--- config.mk ---
export PLATFORM = asap7
export DESIGN_NAME = bwn_xnor_popcount_flat
export DESIGN_NICKNAME = d
export VERILOG_FILES = /design/src/rtl/bwn_xnor_popcount_if.sv /design/src/rtl/bwn_xnor_popcount.sv /design/src/flat_wrapper.sv
export SDC_FILE = /design/constraint.sdc
export NUM_CORES = 1
export LEC_CHECK = 0
export BUFFER_PORTS_ARGS = -buffer_cell BUFx2_ASAP7_75t_R
export CAP_MARGIN = 40
export CORE_ASPECT_RATIO = 0.7
export CORE_UTILIZATION = 59
export CORNER = TC
export CTS_CLUSTER_DIAMETER = 8
export CTS_CLUSTER_SIZE = 16
export DETAILED_ROUTE_END_ITERATION = 10
export PLACE_DENSITY = 0.94
export SYNTH_ARGS = -nofsm -noshare
export SYNTH_HDL_FRONTEND = slang
export SYNTH_SLANG_ARGS = --single-unit
export TNS_END_PERCENT = 1
--- constraint.sdc ---
# times in ps, capacitances in fF
create_clock -name iCLK -period 2170 [get_ports iCLK]
set_clock_uncertainty 20 [all_clocks]
set_input_delay 108.5 -clock iCLK [delete_from_list [all_inputs] [get_ports iCLK]]
set_output_delay 108.5 -clock iCLK [all_outputs]
set_load 5 [all_outputs]
--- src/rtl/bwn_xnor_popcount_if.sv ---
// Handshake/bus bundle for bwn_xnor_popcount.
// When BWN_SIGNED_SUM_EN is defined, iTHRESH/oSUM widen by one bit for the signed +/-1 dot product.
interface bwn_xnor_popcount_if #(
   parameter int BL = 154
);
   localparam int AW = $clog2(BL + 1);
`ifdef BWN_SIGNED_SUM_EN
   localparam int SW = AW + 1;
`else
   localparam int SW = AW;
`endif

   logic          iLOAD;
   logic [BL-1:0] iDATA;
   logic [BL-1:0] iWEIGHT;
   logic [SW-1:0] iTHRESH;
   logic          iACK;
   logic          oREADY;
   logic          oVALID;
   logic [SW-1:0] oSUM;
   logic          oBIT;

   modport master (
      output iLOAD, iDATA, iWEIGHT, iTHRESH, iACK,
      input  oREADY, oVALID, oSUM, oBIT
   );

   modport slave (
      input  iLOAD, iDATA, iWEIGHT, iTHRESH, iACK,
      output oREADY, oVALID, oSUM, oBIT
   );
endinterface

--- src/rtl/bwn_xnor_popcount.sv ---
// XNOR-popcount binarized neuron: latches act/weight, popcounts CW bits per cycle, thresholds, holds result under valid/ack.
// Optional macro BWN_SIGNED_SUM_EN: oSUM = 2*popcount - BL (signed) with signed threshold compare.
module bwn_xnor_popcount #(
   parameter int BL = 154,
   parameter int CW = 16
) (
   input  logic               iCLK,
   input  logic               iRST_n,
   input  logic               iCLR,
   bwn_xnor_popcount_if.slave bus
);
   localparam int NCH = (BL + CW - 1) / CW;
   localparam int AW  = $clog2(BL + 1);
`ifdef BWN_SIGNED_SUM_EN
   localparam int SW  = AW + 1;
`else
   localparam int SW  = AW;
`endif
   localparam int IW  = (NCH > 1) ? $clog2(NCH) : 1;
   localparam int PW  = $clog2(CW + 1);

   typedef enum logic [1:0] {
      S_IDLE,
      S_RUN,
      S_DONE
   } state_t;

   state_t                 r_state;
   state_t                 w_state_nxt;
   logic [BL-1:0]          r_x;
   logic [SW-1:0]          r_thr;
   logic [AW-1:0]          r_acc;
   logic [IW-1:0]          r_idx;
   logic [SW-1:0]          r_sum;
   logic                   r_bit;
   logic                   r_valid;

   logic                   w_ready;
   logic                   w_accept;
   logic                   w_step;
   logic                   w_last;
   logic                   w_done_ack;
   logic [NCH-1:0][CW-1:0] w_xpad;
   logic [CW-1:0]          w_chunk;
   logic [PW-1:0]          w_pop;
   logic [AW-1:0]          w_final;
   logic [SW-1:0]          w_res;
   logic                   w_ge;

   // Zero-padding above BL masks the tail of the last chunk.
   assign w_xpad = (NCH * CW)'(r_x);

   if (NCH == 1) begin : g_one_chunk
      assign w_chunk = w_xpad[0];
   end else begin : g_multi_chunk
      assign w_chunk = w_xpad[r_idx];
   end

   always_comb begin
      w_pop = '0;
      for (int unsigned i = 0; i < CW; i++) begin
         w_pop = w_pop + PW'(w_chunk[i]);
      end
   end

   assign w_final = r_acc + AW'(w_pop);

`ifdef BWN_SIGNED_SUM_EN
   assign w_res = {w_final, 1'b0} - SW'(BL);
   assign w_ge  = $signed(w_res) >= $signed(r_thr);
`else
   assign w_res = w_final;
   assign w_ge  = w_res >= r_thr;
`endif

   always_ff @(posedge iCLK or negedge iRST_n) begin
      if (!iRST_n) begin
         r_state <= S_IDLE;
      end else begin
         r_state <= w_state_nxt;
      end
   end

   always_comb begin
      w_state_nxt = r_state;
      if (iCLR) begin
         w_state_nxt = S_IDLE;
      end else begin
         case (r_state)
            S_IDLE:  if (w_accept) w_state_nxt = S_RUN;
            S_RUN:   if (w_last) w_state_nxt = S_DONE;
            S_DONE: begin
               if (w_accept) begin
                  w_state_nxt = S_RUN;
               end else if (bus.iACK) begin
                  w_state_nxt = S_IDLE;
               end
            end
            default: w_state_nxt = S_IDLE;
         endcase
      end
   end

   always_comb begin
      w_ready    = (r_state == S_IDLE) | ((r_state == S_DONE) & bus.iACK);
      w_accept   = bus.iLOAD & w_ready;
      w_step     = (r_state == S_RUN);
      w_last     = w_step & (r_idx == IW'(NCH - 1));
      w_done_ack = (r_state == S_DONE) & bus.iACK;
   end

   // Result registers survive iCLR; only the in-flight accumulation is discarded.
   always_ff @(posedge iCLK or negedge iRST_n) begin
      if (!iRST_n) begin
         r_x     <= '0;
         r_thr   <= '0;
         r_acc   <= '0;
         r_idx   <= '0;
         r_sum   <= '0;
         r_bit   <= 1'b0;
         r_valid <= 1'b0;
      end else if (iCLR) begin
         r_acc   <= '0;
         r_idx   <= '0;
         r_valid <= 1'b0;
      end else if (w_accept) begin
         r_x     <= ~(bus.iDATA ^ bus.iWEIGHT);
         r_thr   <= bus.iTHRESH;
         r_acc   <= '0;
         r_idx   <= '0;
         r_valid <= 1'b0;
      end else if (w_step) begin
         r_acc <= w_final;
         r_idx <= r_idx + IW'(1);
         if (w_last) begin
            r_sum   <= w_res;
            r_bit   <= w_ge;
            r_valid <= 1'b1;
         end
      end else if (w_done_ack) begin
         r_valid <= 1'b0;
      end
   end

   assign bus.oREADY = w_ready;
   assign bus.oVALID = r_valid;
   assign bus.oSUM   = r_sum;
   assign bus.oBIT   = r_bit;
endmodule

--- src/flat_wrapper.sv ---
// flat-port wrapper written by rule: the top's interface ports become plain ports
module bwn_xnor_popcount_flat 
#(
   parameter int BL = 154,
   parameter int CW = 16
)
  (iCLK, iRST_n, iCLR, bus_iLOAD, bus_iDATA, bus_iWEIGHT, bus_iTHRESH, bus_iACK, bus_oREADY, bus_oVALID, bus_oSUM, bus_oBIT);
  bwn_xnor_popcount_if #(.BL(BL)) bus_i ();
  input  logic iCLK;
  input  logic iRST_n;
  input  logic iCLR;
  input wire logic [$bits(bus_i.iLOAD)-1:0] bus_iLOAD;
  input wire logic [$bits(bus_i.iDATA)-1:0] bus_iDATA;
  input wire logic [$bits(bus_i.iWEIGHT)-1:0] bus_iWEIGHT;
  input wire logic [$bits(bus_i.iTHRESH)-1:0] bus_iTHRESH;
  input wire logic [$bits(bus_i.iACK)-1:0] bus_iACK;
  output wire logic [$bits(bus_i.oREADY)-1:0] bus_oREADY;
  output wire logic [$bits(bus_i.oVALID)-1:0] bus_oVALID;
  output wire logic [$bits(bus_i.oSUM)-1:0] bus_oSUM;
  output wire logic [$bits(bus_i.oBIT)-1:0] bus_oBIT;
  assign bus_i.iLOAD = bus_iLOAD;
  assign bus_i.iDATA = bus_iDATA;
  assign bus_i.iWEIGHT = bus_iWEIGHT;
  assign bus_i.iTHRESH = bus_iTHRESH;
  assign bus_i.iACK = bus_iACK;
  assign bus_oREADY = bus_i.oREADY;
  assign bus_oVALID = bus_i.oVALID;
  assign bus_oSUM = bus_i.oSUM;
  assign bus_oBIT = bus_i.oBIT;
  bwn_xnor_popcount #(.BL(BL), .CW(CW)) u_core (.iCLK(iCLK), .iRST_n(iRST_n), .iCLR(iCLR), .bus(bus_i));
endmodule
## Word-level counts from Yosys, hierarchy flattened

Index checks and enable logic that the tools add are counted.
Widths: inputs -> output; s select.

- Flip-flop bits (word level): 186
- Word-level logic and storage cells: 68
- Output and inout bits: 11
- Input bits: 321

- Eq/ne operators: 7
- Order comparisons: 2
- Add/subtract/negate cells: 17
- Reduce and logical (&&, ||, !) cells: 7
- Multiplexer cells: 19
- Bitwise operators: 8

Operator list:

| kind | count |
|---|---|
| $not 154->154 | 1 |
| $xor 154x154->154 | 1 |
| $add 5x1->5 | 14 |
| $bmux 16 s4 | 1 |
| $mux 8 | 3 |
| $mux 16 | 1 |
| $mux 4 | 3 |
| $mux 2 | 5 |
| $add 8x5->8 | 1 |
| $ge 8x8->1 | 1 |
| $ne 4x3->1 const B | 2 |
| $pmux 2 s3 | 1 |
| $lt 4x5->1 const B | 1 |
| $mux 1 | 5 |
| $add 4x1->4 const B | 1 |
| $eq 4x4->1 const B | 1 |
| $reduce_and 2->1 | 2 |
| $reduce_and 4->1 | 1 |
| $reduce_bool 4->1 | 1 |
| $and 1x1->1 | 3 |
| $ne 3x2->1 const B | 1 |
| $ne 3x3->1 const B | 1 |
| $reduce_and 3->1 | 1 |
| $reduce_bool 3->1 | 1 |
| 6 further kinds | 7 |

## Depth between registers and ports, before layout

Gate-level depths: netlist of run 1.

- Depth in word-level cells: 21
- Gate-level depth with buffers: 29
- Gate-level depth less buffers: 26

## Least setup slack after synthesis of run 1

OpenSTA, ideal clock, no wires.

- Path type: register to register
- Start: reg u_core.r_idx[0]
- End: reg u_core.r_bit, in the netlist u_core.bus.oBIT
- Data required time: 2131.0 ps
- Buffers on the path: 4
- Setup slack: 1078.2 ps
- Cell stages (with the launch flop): 30
- Arrival time: 1052.8 ps
- Path through: DFFASRHQNx1 BUFx6f BUFx2 BUFx2 BUFx2 NAND2x1 OA211x2 OR3x1 NAND2x1 OA222x2 FAx1 FAx1 FAx1 INVx1 FAx1 FAx1 INVx1 FAx1 INVx1 AND2x2 AND5x1 OR4x2 FAx1 INVx1 OR3x1 AO21x1 AND2x2 XNOR2x2 OA211x2 OA31x2

- Longest elaborated chain between the ends: 19
- Elaborated cells between the ends (all ways): 22
- Classes of those cells: 16 x add/sub; 1 x order compare; 1 x eq/ne; 2 x mux; 1 x bitwise; 1 x reduce/logical

Ends and longest elaborated chain:

| what | line | source |
|---|---|---|
| start, declared | bwn_xnor_popcount.sv:33 | `logic [IW-1:0] r_idx;` |
| start signal, assigned | bwn_xnor_popcount.sv:134 | `r_idx <= r_idx + IW'(1);` |
| $bmux 16 s4 | bwn_xnor_popcount.sv:56 | `assign w_chunk = w_xpad[r_idx];` |
| $mux 16 (not written as such) | bwn_xnor_popcount.sv:56 |  |
| $add 1x1->2 | bwn_xnor_popcount.sv:62 | `w_pop = w_pop + PW'(w_chunk[i]);` |
| $add 5x1->5 (14 in series) | bwn_xnor_popcount.sv:62 |  |
| $add 8x5->8 | bwn_xnor_popcount.sv:66 | `assign w_final = r_acc + AW'(w_pop);` |
| $ge 8x8->1 | bwn_xnor_popcount.sv:73 | `assign w_ge = w_res >= r_thr;` |
| end signal, assigned | bwn_xnor_popcount.sv:137 | `r_bit <= w_ge;` |
| end, declared | bwn_xnor_popcount.sv:35 | `logic r_bit;` |

Several ways; a longest one is shown, not always the timed one. The select of a mux whose other input is x is not followed.
A chain may end at the register's enable or synchronous reset.

## Worst setup path in the final report of run 1

- Start: reg u_core.r_idx[2]
- End: reg u_core.r_bit, in the netlist u_core.bus.oBIT

Same word-level chain as after synthesis.

==> metrics.txt, run 1 <==
status finished with violations; failing checks slew limit; setup TNS 0 ps; first-pass GRT wire length 5910 microns; most frequent cell after synthesis DFFASRHQNx1; max incr delay on CP roughly 130 ps; FF+latch count, synth 186; CP Launch Type flip-flop; Hold Crit Class primary input to async pin; via count around 13,000; Int Pwr 0.280 mW; VDD IR max 0.00182 V; Syn Inst Count roughly 1,200; critical path's top delay family adder cells; Worst-Skew Late Latency 88 ps; Synth Area per Inst 0.145 sq um; largest net degree at the start of global routing 165; CP endpoint kind flip-flop; Inserted Diodes 0; warnings from Yosys 1; maxcap violations 0; Clock power frac 0.179; Worst EP required between 2000 and 2500 ps; Post-Syn Area 170 sq um; Layout Utilization 0.730; die area roughly 360 sq um; CTS buffer count 17; crit share post-route 0.573; First-pass DRT Iterations 4; Arr. time, crit path ~1300 ps; Synth area leaders DFFASRHQNx1 (42%), XNOR2x2 (16%), AO21x1 (9.5%); CP max stage cell DFFASRHQNx1; I/O pins between 300 and 400; Final #Nets between 1,500 and 2,000; Distinct cells, synth 36; Worst Max-Slew Pin Slew ~340 ps; Hold WS 9.95 ps; post-synth top area share 0.415; layout cell share with drive strength beyond 1 0.403; GR Util All Layers 0.128; CTS tree done; post-DP HPWL 3020 microns; vias in the first global route 12,200; Die Ht around 16 microns; number of I/O port buffers 331; Clk Tree Root Cell BUFx4; CTS Hold Buffers Added 0; RSZ-0062 raised after global routing no; Clock Path Buffers 2; die width 22.3 microns; GR Overflow Total 0; Rel. slew slack -0.0739; # fillers approximately 1,400; drc violations 0; register share of total power 0.283; max-slew violations 62; cell taking the most area after synthesis DFFASRHQNx1; switching share of power 0.389; final hold vios 0; Post-CTS Setup Bufs 0; core area 284 sq um; WP buf/inv 5; final setup fails 0; H-tree Lvls 4; Leak Pwr around 140 nW; # resized after CTS 0; DRT Wirelength between 3000 and 4000 microns; Async S/R FF share, synth 1.00; crit path max fanout 21; clock slew at reported path FFs 18 ps; power share of the combinational group 0.539; Crit path top cell by count FAx1; Area Overhead vs Synth 22.2%; Psw 0.178 mW; Rows 52; Final GP Congestion roughly 0.58; clock net sink count 186; register area share after synthesis 0.415; DR iter-0 viols 498; fmax 805 MHz; PD cells 2210 mW/mm^2; crit path kind flip-flop to flip-flop; WL/cell 2.17 microns; Main synth FF type DFFASRHQNx1; Via density 7.13; Final Critical Period 1242 ps; Initial Util 0.597; Final ANT Viol Nets 0; synth cell count leaders DFFASRHQNx1 (186), AO21x1 (185), NOR2x1 (168), XNOR2x2 (165), INVx1 (97)
-- layout make-up --
cell class                 count  area [sq um]  share of cell area
clock buffer                  23          4.24              0.0204
clock inverter                 9          1.56             0.00752
inverter                     100          4.43              0.0214
multi-input combinational    814          89.4               0.431
sequential                   186          70.5               0.340
tap                          104          3.03              0.0146
tie                          186          8.14              0.0392
timing repair buffer         340          26.2               0.126
-- final timing paths --
kind	startpoint	endpoint	slack, ps	cells after the start
worst min register to register	u_core.bus.oVALID	u_core.bus.oVALID	52	2
max in group asynchronous	iRST_n	u_core.r_x[86]	1916	3
min in group iCLK	iCLR	u_core.r_state[1]	20	2
worst max register to register	u_core.r_idx[2]	u_core.bus.oBIT	928	25
worst min-delay path	iRST_n	u_core.bus.oVALID	10	1
worst max-delay path	u_core.r_idx[2]	u_core.bus.oBIT	928	25
-- power groups by stage --
stage | registers [mW] | logic, mW | clock network (mW)
floorplan | 0.127 | 0.214 | 0
global placement | 0.131 | 0.238 | 0
detailed placement | 0.131 | 0.244 | 0
CTS | 0.129 | 0.245 | 0.0821
global route | 0.130 | 0.256 | 0.0847
finish | 0.129 | 0.246 | 0.0818
-- stage by stage --
step	worst slack, ps	cells	total power [mW]	cell area, sq um
final	928	1762	0.458	207
after CTS	944	1760	0.456	207
after global routing	879	1762	0.471	207
after floorplan	1078	1357	0.341	178
after detailed placement	955	1728	0.374	201
after global placement	1008	1727	0.368	200
-- flip-flops by register name (all words and copies together) (netlist names) --
signal / cells
u_core.r_thr: 8
u_core.r_state: 2
u_core.bus.oVALID: 1
u_core.bus.oBIT: 1
u_core.bus.oSUM: 8
u_core.r_x: 154
u_core.r_idx: 4
u_core.r_acc: 8
-- cell usage in the layout, fill, tap and decap left out, types with 3 or more instances in the layout --
cell type	Yosys	layout
AND2x2	21	21
AND3x1	18	18
AND4x1	3	3
AO21x1	185	185
AO32x1	10	10
AOI221x1	4	4
BUFx10	0	19
BUFx2	69	332
BUFx3	0	3
BUFx8	0	3
CKINVDCx5p33	0	3
DFFASRHQNx1	186	186
FAx1	12	12
INVx1	97	97
MAJx2	8	8
NAND2x1	68	68
NOR2x1	168	168
OA211x2	57	57
OA21x2	17	17
OA222x2	4	4
OAI21x1	10	10
OR2x2	14	14
OR3x1	33	33
TIEHIx1	1	186
XNOR2x2	165	165
-- layer usage --
metal	routed length (microns)	share of wire	GRT usage	up-vias
M6	0	0	0	0
M3	1800	0.47	0.251	1154
M4	588	0.15	0.0542	221
M7	0	0	0	-
M1	-	-	-	4565
M5	209	0.055	0.0427	0
M2	1220	0.32	0.281	6631
-- cell families (layout without fill, tap and decap cells) --
family	Yosys count	in the layout	synth area share
xor gates and xnor gates	169	169	0.160
AOI/OAI and AO/OA	297	297	0.176
DFF	186	186	0.415
buffers and inverters	171	472	0.0581
other	1	186	0.000258
and+or+nand+nor	328	328	0.170
adders and majority gates	20	20	0.0206
No activity file was read; power rests on OpenSTA's default activity.
==> run 2: changes to the inputs <==
--- a/config.mk
+++ b/config.mk
@@ -8,12 +8,12 @@
 export BUFFER_PORTS_ARGS = -buffer_cell BUFx2_ASAP7_75t_R
 export CAP_MARGIN = 40
 export CORE_ASPECT_RATIO = 0.7
-export CORE_UTILIZATION = 59
+export CORE_UTILIZATION = 55
 export CORNER = TC
 export CTS_CLUSTER_DIAMETER = 8
 export CTS_CLUSTER_SIZE = 16
 export DETAILED_ROUTE_END_ITERATION = 10
-export PLACE_DENSITY = 0.94
+export PLACE_DENSITY = 0.89
 export SYNTH_ARGS = -nofsm -noshare
 export SYNTH_HDL_FRONTEND = slang
 export SYNTH_SLANG_ARGS = --single-unit
==> constraint.sdc (replaced) <==
# times in ps, capacitances in fF
create_clock -name iCLK -period 1155 [get_ports iCLK]
set_clock_uncertainty 20 [all_clocks]
set_input_delay 57.75 -clock iCLK [delete_from_list [all_inputs] [get_ports iCLK]]
set_output_delay 57.75 -clock iCLK [all_outputs]
set_load 5 [all_outputs]
==> run 2 against run 1 <==
Against the previous run: the run still ends with slew limit unresolved; combinational power is 100% higher; register-to-register slack worse by 880 ps; power is 95% higher; via count is 15% higher; critical path depth is 2 higher; sequential cell count stayed put; sequential power is 90% higher; non-clock buffer count is 344 higher; fmax is 12% higher; critical endpoint unchanged; hold slack worse by 5.8 ps; count of clock-buffer cells in the layout is 4 lower; final cell count is 20% higher.
==> metrics.txt, run 2 (synthesis gave the netlist of run 1 again) <==
M3 wire length 2350 microns; Die Ht 16.7 microns; fmax between 900 and 1000 MHz; Clock power frac 0.172; Clock Path Buffers 2; Final GP Congestion 0.610; post-route cell area 232 sq um; reg2reg end u_core.bus.oBIT; core area 305 sq um; Via density 6.84; Rows 54; DRT Wirelength between 4000 and 5000 microns; maxcap violations 0; layout cell share with drive strength beyond 1 0.506; register share of total power 0.274; Psw 0.351 mW; status finished with violations; switching share of power 0.393; die area 384 sq um; WHS Endpoint u_core.r_thr[1]; RSZ-0062 raised after global routing no; setup slack, reg-to-reg 47 ps; setup TNS 0 ps; max reg flops between 150 and 200; Placed Area 201 sq um; I/O pins 332; clock slew at reported path FFs roughly 18 ps; Worst Max-Slew Pin Slew 371 ps; multi-input combinational cell area 89.4 sq um; crit share post-route 0.959; Top reg by flops u_core.r_x; GR Overflow Total 0; Int Pwr between 0.5 and 0.6 mW; WL M2 between 1000 and 1500 microns; GR Util All Layers 0.145; first-pass GRT wire length 7130 microns; register area just over 70 sq um; largest net degree at the start of global routing 134; vias in the first global route 14,100; PD cells 3840 mW/mm^2; most frequent cells in the layout BUFx2 (667), DFFASRHQNx1 (186), TIEHIx1 (186); r2r startpoint u_core.r_idx[0]; depth of the most critical reg-to-reg path 27; Arr. time, crit path 1157 ps; crit path kind flip-flop to flip-flop; Clk Tree Root Cell BUFx4; Rel. slew slack -0.158; Setup crit start u_core.r_idx[0]; routed wl M4 654 microns; Final #Nets 2,322; crit path max fanout 75; via count 14,400; VDD IR max 0.00279 V; Worst-Skew Late Latency 91 ps; drc violations 0; final hold vios 0; DR iter-0 viols 544; First-pass DRT Iterations 6; Inserted Diodes 0; Leak Pwr roughly 160 nW; final setup fails 0; Hold Crit Class primary input to flip-flop; commonest non-fill, non-tap cell in the layout BUFx2; CP Launch Type flip-flop; hold depth 4; Area Overhead vs Synth 36.7%; CP endpoint kind flip-flop; number of I/O port buffers 331; WL/cell 2.18 microns; Initial Util 0.556; H-tree Lvls 4; CTS buffer count 17; Final ANT Viol Nets 0; power share of the combinational group 0.553; max-slew violations 41; Worst EP required 1204 ps; Final Critical Period around 1100 ps; clock net sink count 186; # fillers 1,290; post-DP HPWL 3090 microns; die width between 20 and 25 microns; HP Start bus_iTHRESH[1]; CTS tree done; failing checks slew limit
[run 2: per-layer routing]
| layer | vias to the layer above | share of wire | global-route usage |
|---|---|---|---|
| M7 | - | 0.00065 | 0.000885 |
| M6 | 2 | 0.00022 | 0 |
| M5 | 5 | 0.053 | 0.0480 |
| M4 | 264 | 0.14 | 0.0511 |
| M3 | 1356 | 0.51 | 0.308 |
| M2 | 7546 | 0.29 | 0.302 |
| M1 | 5253 | - | - |
[run 2: worst max path at each step]
stage	endpoint	slack, ps	cells past startpoint
floorplan	u_core.bus.oBIT	63	29
global placement	u_core.bus.oBIT	25	25
detailed placement	u_core.bus.oBIT	4	25
CTS	u_core.bus.oBIT	18	27
global route	u_core.bus.oBIT	11	26
finish	u_core.bus.oBIT	47	27
[run 2: through the flow]
step,total power [mW],utilization,hold WS [ps],cells,worst slack (ps)
4_1_cts,0.881,0.757,1.33,2100,18.2
2_1_floorplan,0.640,-,16.6,1357,63.2
3_3_place_gp,0.696,0.659,51.7,1737,25.1
5_1_grt,0.917,0.760,0.388,2110,11.0
6_report,0.892,0.760,4.19,2110,47.3
3_5_place_dp,0.704,0.659,52.5,1737,3.54
[run 2: power by group through the flow]
stage,Sequential (mW),Clock (mW),Combinational (mW)
3_5_place_dp,0.247,0,0.458
4_1_cts,0.244,0.152,0.485
3_3_place_gp,0.247,0,0.449
6_report,0.245,0.153,0.494
2_1_floorplan,0.239,0,0.401
5_1_grt,0.246,0.159,0.512
[run 2: area by class of cell]
cell class | instances | area share
flip-flops and latches | 186 | 0.304
inverters | 100 | 0.0193
tie cells | 186 | 0.0351
clock buffers | 19 | 0.0160
well taps | 108 | 0.0136
repair buffers | 684 | 0.219
multi-input cells | 814 | 0.385
clock inverters | 13 | 0.00861
[run 2: repair_timing]
| action | 4_1_cts | 5_1_grt |
|---|---|---|
| setup buffers | 0 | 4 |
| resized for setup | 1 | 5 |
| setup endpoints to repair | 1 | 3 |
| hold endpoints to repair | 252 | 6 |
| hold buffers | 331 | 6 |
| pin swaps | 1 | 5 |
[run 2: worst max-delay path, cell delays in order, from the launching register on]
cell and delay, ps:
DFFASRHQNx1 59, BUFx10 49, BUFx12f 37, NAND2x1 14, OA211x2 39, OR3x1 31, NAND2x1 16, OA222x2 39
FAx1 63, FAx1 96, FAx1 63, INVx1 21, FAx1 59, FAx1 41, INVx1 21, FAx1 35
INVx1 18, AND2x2 24, AND5x1 25, OR4x2 50, FAx1 36, INVx1 26, OR3x1 33, AO21x1 27
AND2x2 31, XNOR2x2 33, OA211x2 27, OA31x2 28
==> run 3: changes to the inputs <==
--- a/config.mk
+++ b/config.mk
@@ -13,8 +13,8 @@
 export CTS_CLUSTER_DIAMETER = 8
 export CTS_CLUSTER_SIZE = 16
 export DETAILED_ROUTE_END_ITERATION = 10
+export GPL_TIMING_DRIVEN = 0
 export PLACE_DENSITY = 0.89
 export SYNTH_ARGS = -nofsm -noshare
 export SYNTH_HDL_FRONTEND = slang
 export SYNTH_SLANG_ARGS = --single-unit
-export TNS_END_PERCENT = 1
==> run 3 against run 2 <==
Against the previous run: the flow now finishes without violations; largest cell class unchanged; final cell count increased by 2.8%; setup slack lost 10 ps; largest power group unchanged; first-iteration DRC count down 13%; fmax down 0.92%; sequential power about the same.
==> metrics.txt, run 3 (synthesis gave the netlist of run 1 again) <==
status finished, final reports clean; DR iter-0 viols 472; GR Overflow Total 0; CP endpoint kind flip-flop; WP buf/inv 7; max reg flops 154; crit path max fanout 15; crit share post-route 0.968; via count approximately 15,000; clock slew at reported path FFs 19 ps; GR Util All Layers 0.156; DRT Wirelength slightly below 5000 microns; Final ANT Viol Nets 0; fmax ~900 MHz; dpl ws -48.7 ps; critical path's top delay family adder cells; CP max stage cell FAx1; most frequent cells in the layout BUFx2 (733), DFFASRHQNx1 (186), TIEHIx1 (186); die area 384 sq um; Clock Path Buffers 2; PD cells ~3900 mW/mm^2; Final #Nets 2,382; Final Critical Period 1118 ps; Worst Max-Slew Pin Slew 236 ps; placed insts 1,798; final setup fails 0; Area Overhead vs Synth 39.9%; drc violations 0; commonest non-fill, non-tap cell in the layout BUFx2; WL/cell between 2 and 2.5 microns; Crit path top cell by count FAx1; first-pass GRT wire length 7600 microns; CP Launch Type flip-flop; Inserted Diodes 0; VDD IR max 0.00279 V; core area 305 sq um; Worst-Skew Late Latency 90 ps; Final GP Congestion about 0.6; Top reg by flops u_core.r_x; Leak Pwr 169 nW; H-tree Lvls 4; crit path kind flip-flop to flip-flop; Hold WS ~4.5 ps; max incr delay on CP between 90 and 100 ps; Via density 6.93; fin worst setup slack 37.0 ps; First-pass DRT Iterations 4; post-DP HPWL about 3400 microns; final hold vios 0; max-slew violations 0; I/O pins 332; post-route cell area ~240 sq um; Rows 54; Clk Tree Root Cell BUFx4; Die Ht 16.7 microns; largest net degree at the start of global routing between 70 and 80; Layout Utilization 0.778; die width 23.0 microns; CTS tree done; CTS buffer count 17; Hold Crit Class primary input to flip-flop; number of I/O port buffers ~330; # fillers 1,252; Rel. slew slack 0.263; Initial Util 0.556; Placed Area 206 sq um; RSZ-0062 raised after global routing no; layout cell share with drive strength beyond 1 0.520; Final Non-Filler Cells 2,170; maxcap violations 0; vias in the first global route around 15,000; clock net sink count 186; Worst EP required 1204 ps; Arr. time, crit path 1167 ps
run 3: layout make-up:
cell class / instances / area (sq um) / share of cell area
repair buffers: 674 / 50.0 / 0.210
clock buffers: 22 / 4.33 / 0.0182
multi-input cells: 814 / 89.4 / 0.376
flip-flops and latches: 186 / 70.5 / 0.297
tie cells: 186 / 8.14 / 0.0342
well taps: 108 / 3.15 / 0.0133
plain buffers: 70 / 5.50 / 0.0231
clock inverters: 10 / 2.20 / 0.00927
inverters: 100 / 4.43 / 0.0187
run 3: tightest hold or removal path: stages:
cell and delay, ps:
BUFx2 15, BUFx2 18, BUFx2 18, AO21x1 21
run 3: per-layer routing:
layer / vias to the layer above / GRT usage / part of all wire / wire, microns
M4: 278 / 0.0614 / 0.17 / 835
M7: - / 0 / 0 / 0
M2: 7775 / 0.332 / 0.29 / 1410
M1: 5373 / - / - / -
M5: 9 / 0.0480 / 0.051 / 254
M6: 0 / 0 / 0.00081 / 4
M3: 1600 / 0.324 / 0.49 / 2450
run 3: final timing paths:
kind | startpoint | to | slack [ps] | cells after the start
worst max-delay path | u_core.r_idx[0] | u_core.bus.oBIT | 37 | 28
worst min register to register | u_core.bus.oSUM[3] | u_core.bus.oSUM[3] | 52 | 2
max in group asynchronous | iRST_n | u_core.r_x[153] | 990 | 5
worst max register to register | u_core.r_idx[0] | u_core.bus.oBIT | 37 | 28
worst min-delay path | bus_iTHRESH[2] | u_core.r_thr[2] | 4 | 4
min in group asynchronous | iRST_n | u_core.r_x[52] | 16 | 5
run 3: repair_timing:
item | in CTS | in global routing
gates resized for setup | 2 | 4
setup buffers | 3 | 0
hold buffers | 332 | 6
pin swaps | 6 | 6
hold endpoints to repair | 218 | 6
setup endpoints to repair | 5 | 2
run 3: power by group:
group / switching [mW] / internal (mW) / leakage (nW)
clock: 0.0795 / 0.0833 / 7.88
sequential: 0.0348 / 0.208 / 31.2
combinational: 0.249 / 0.281 / 130
total: 0.364 / 0.572 / 169
run 3: metrics by stage:
step           total power, mW  TNS, ps
2_1_floorplan            0.640        0
3_3_place_gp             0.709    -28.5
3_5_place_dp             0.717    -78.5
4_1_cts                  0.926        0
5_1_grt                  0.963        0
6_report                 0.935        0
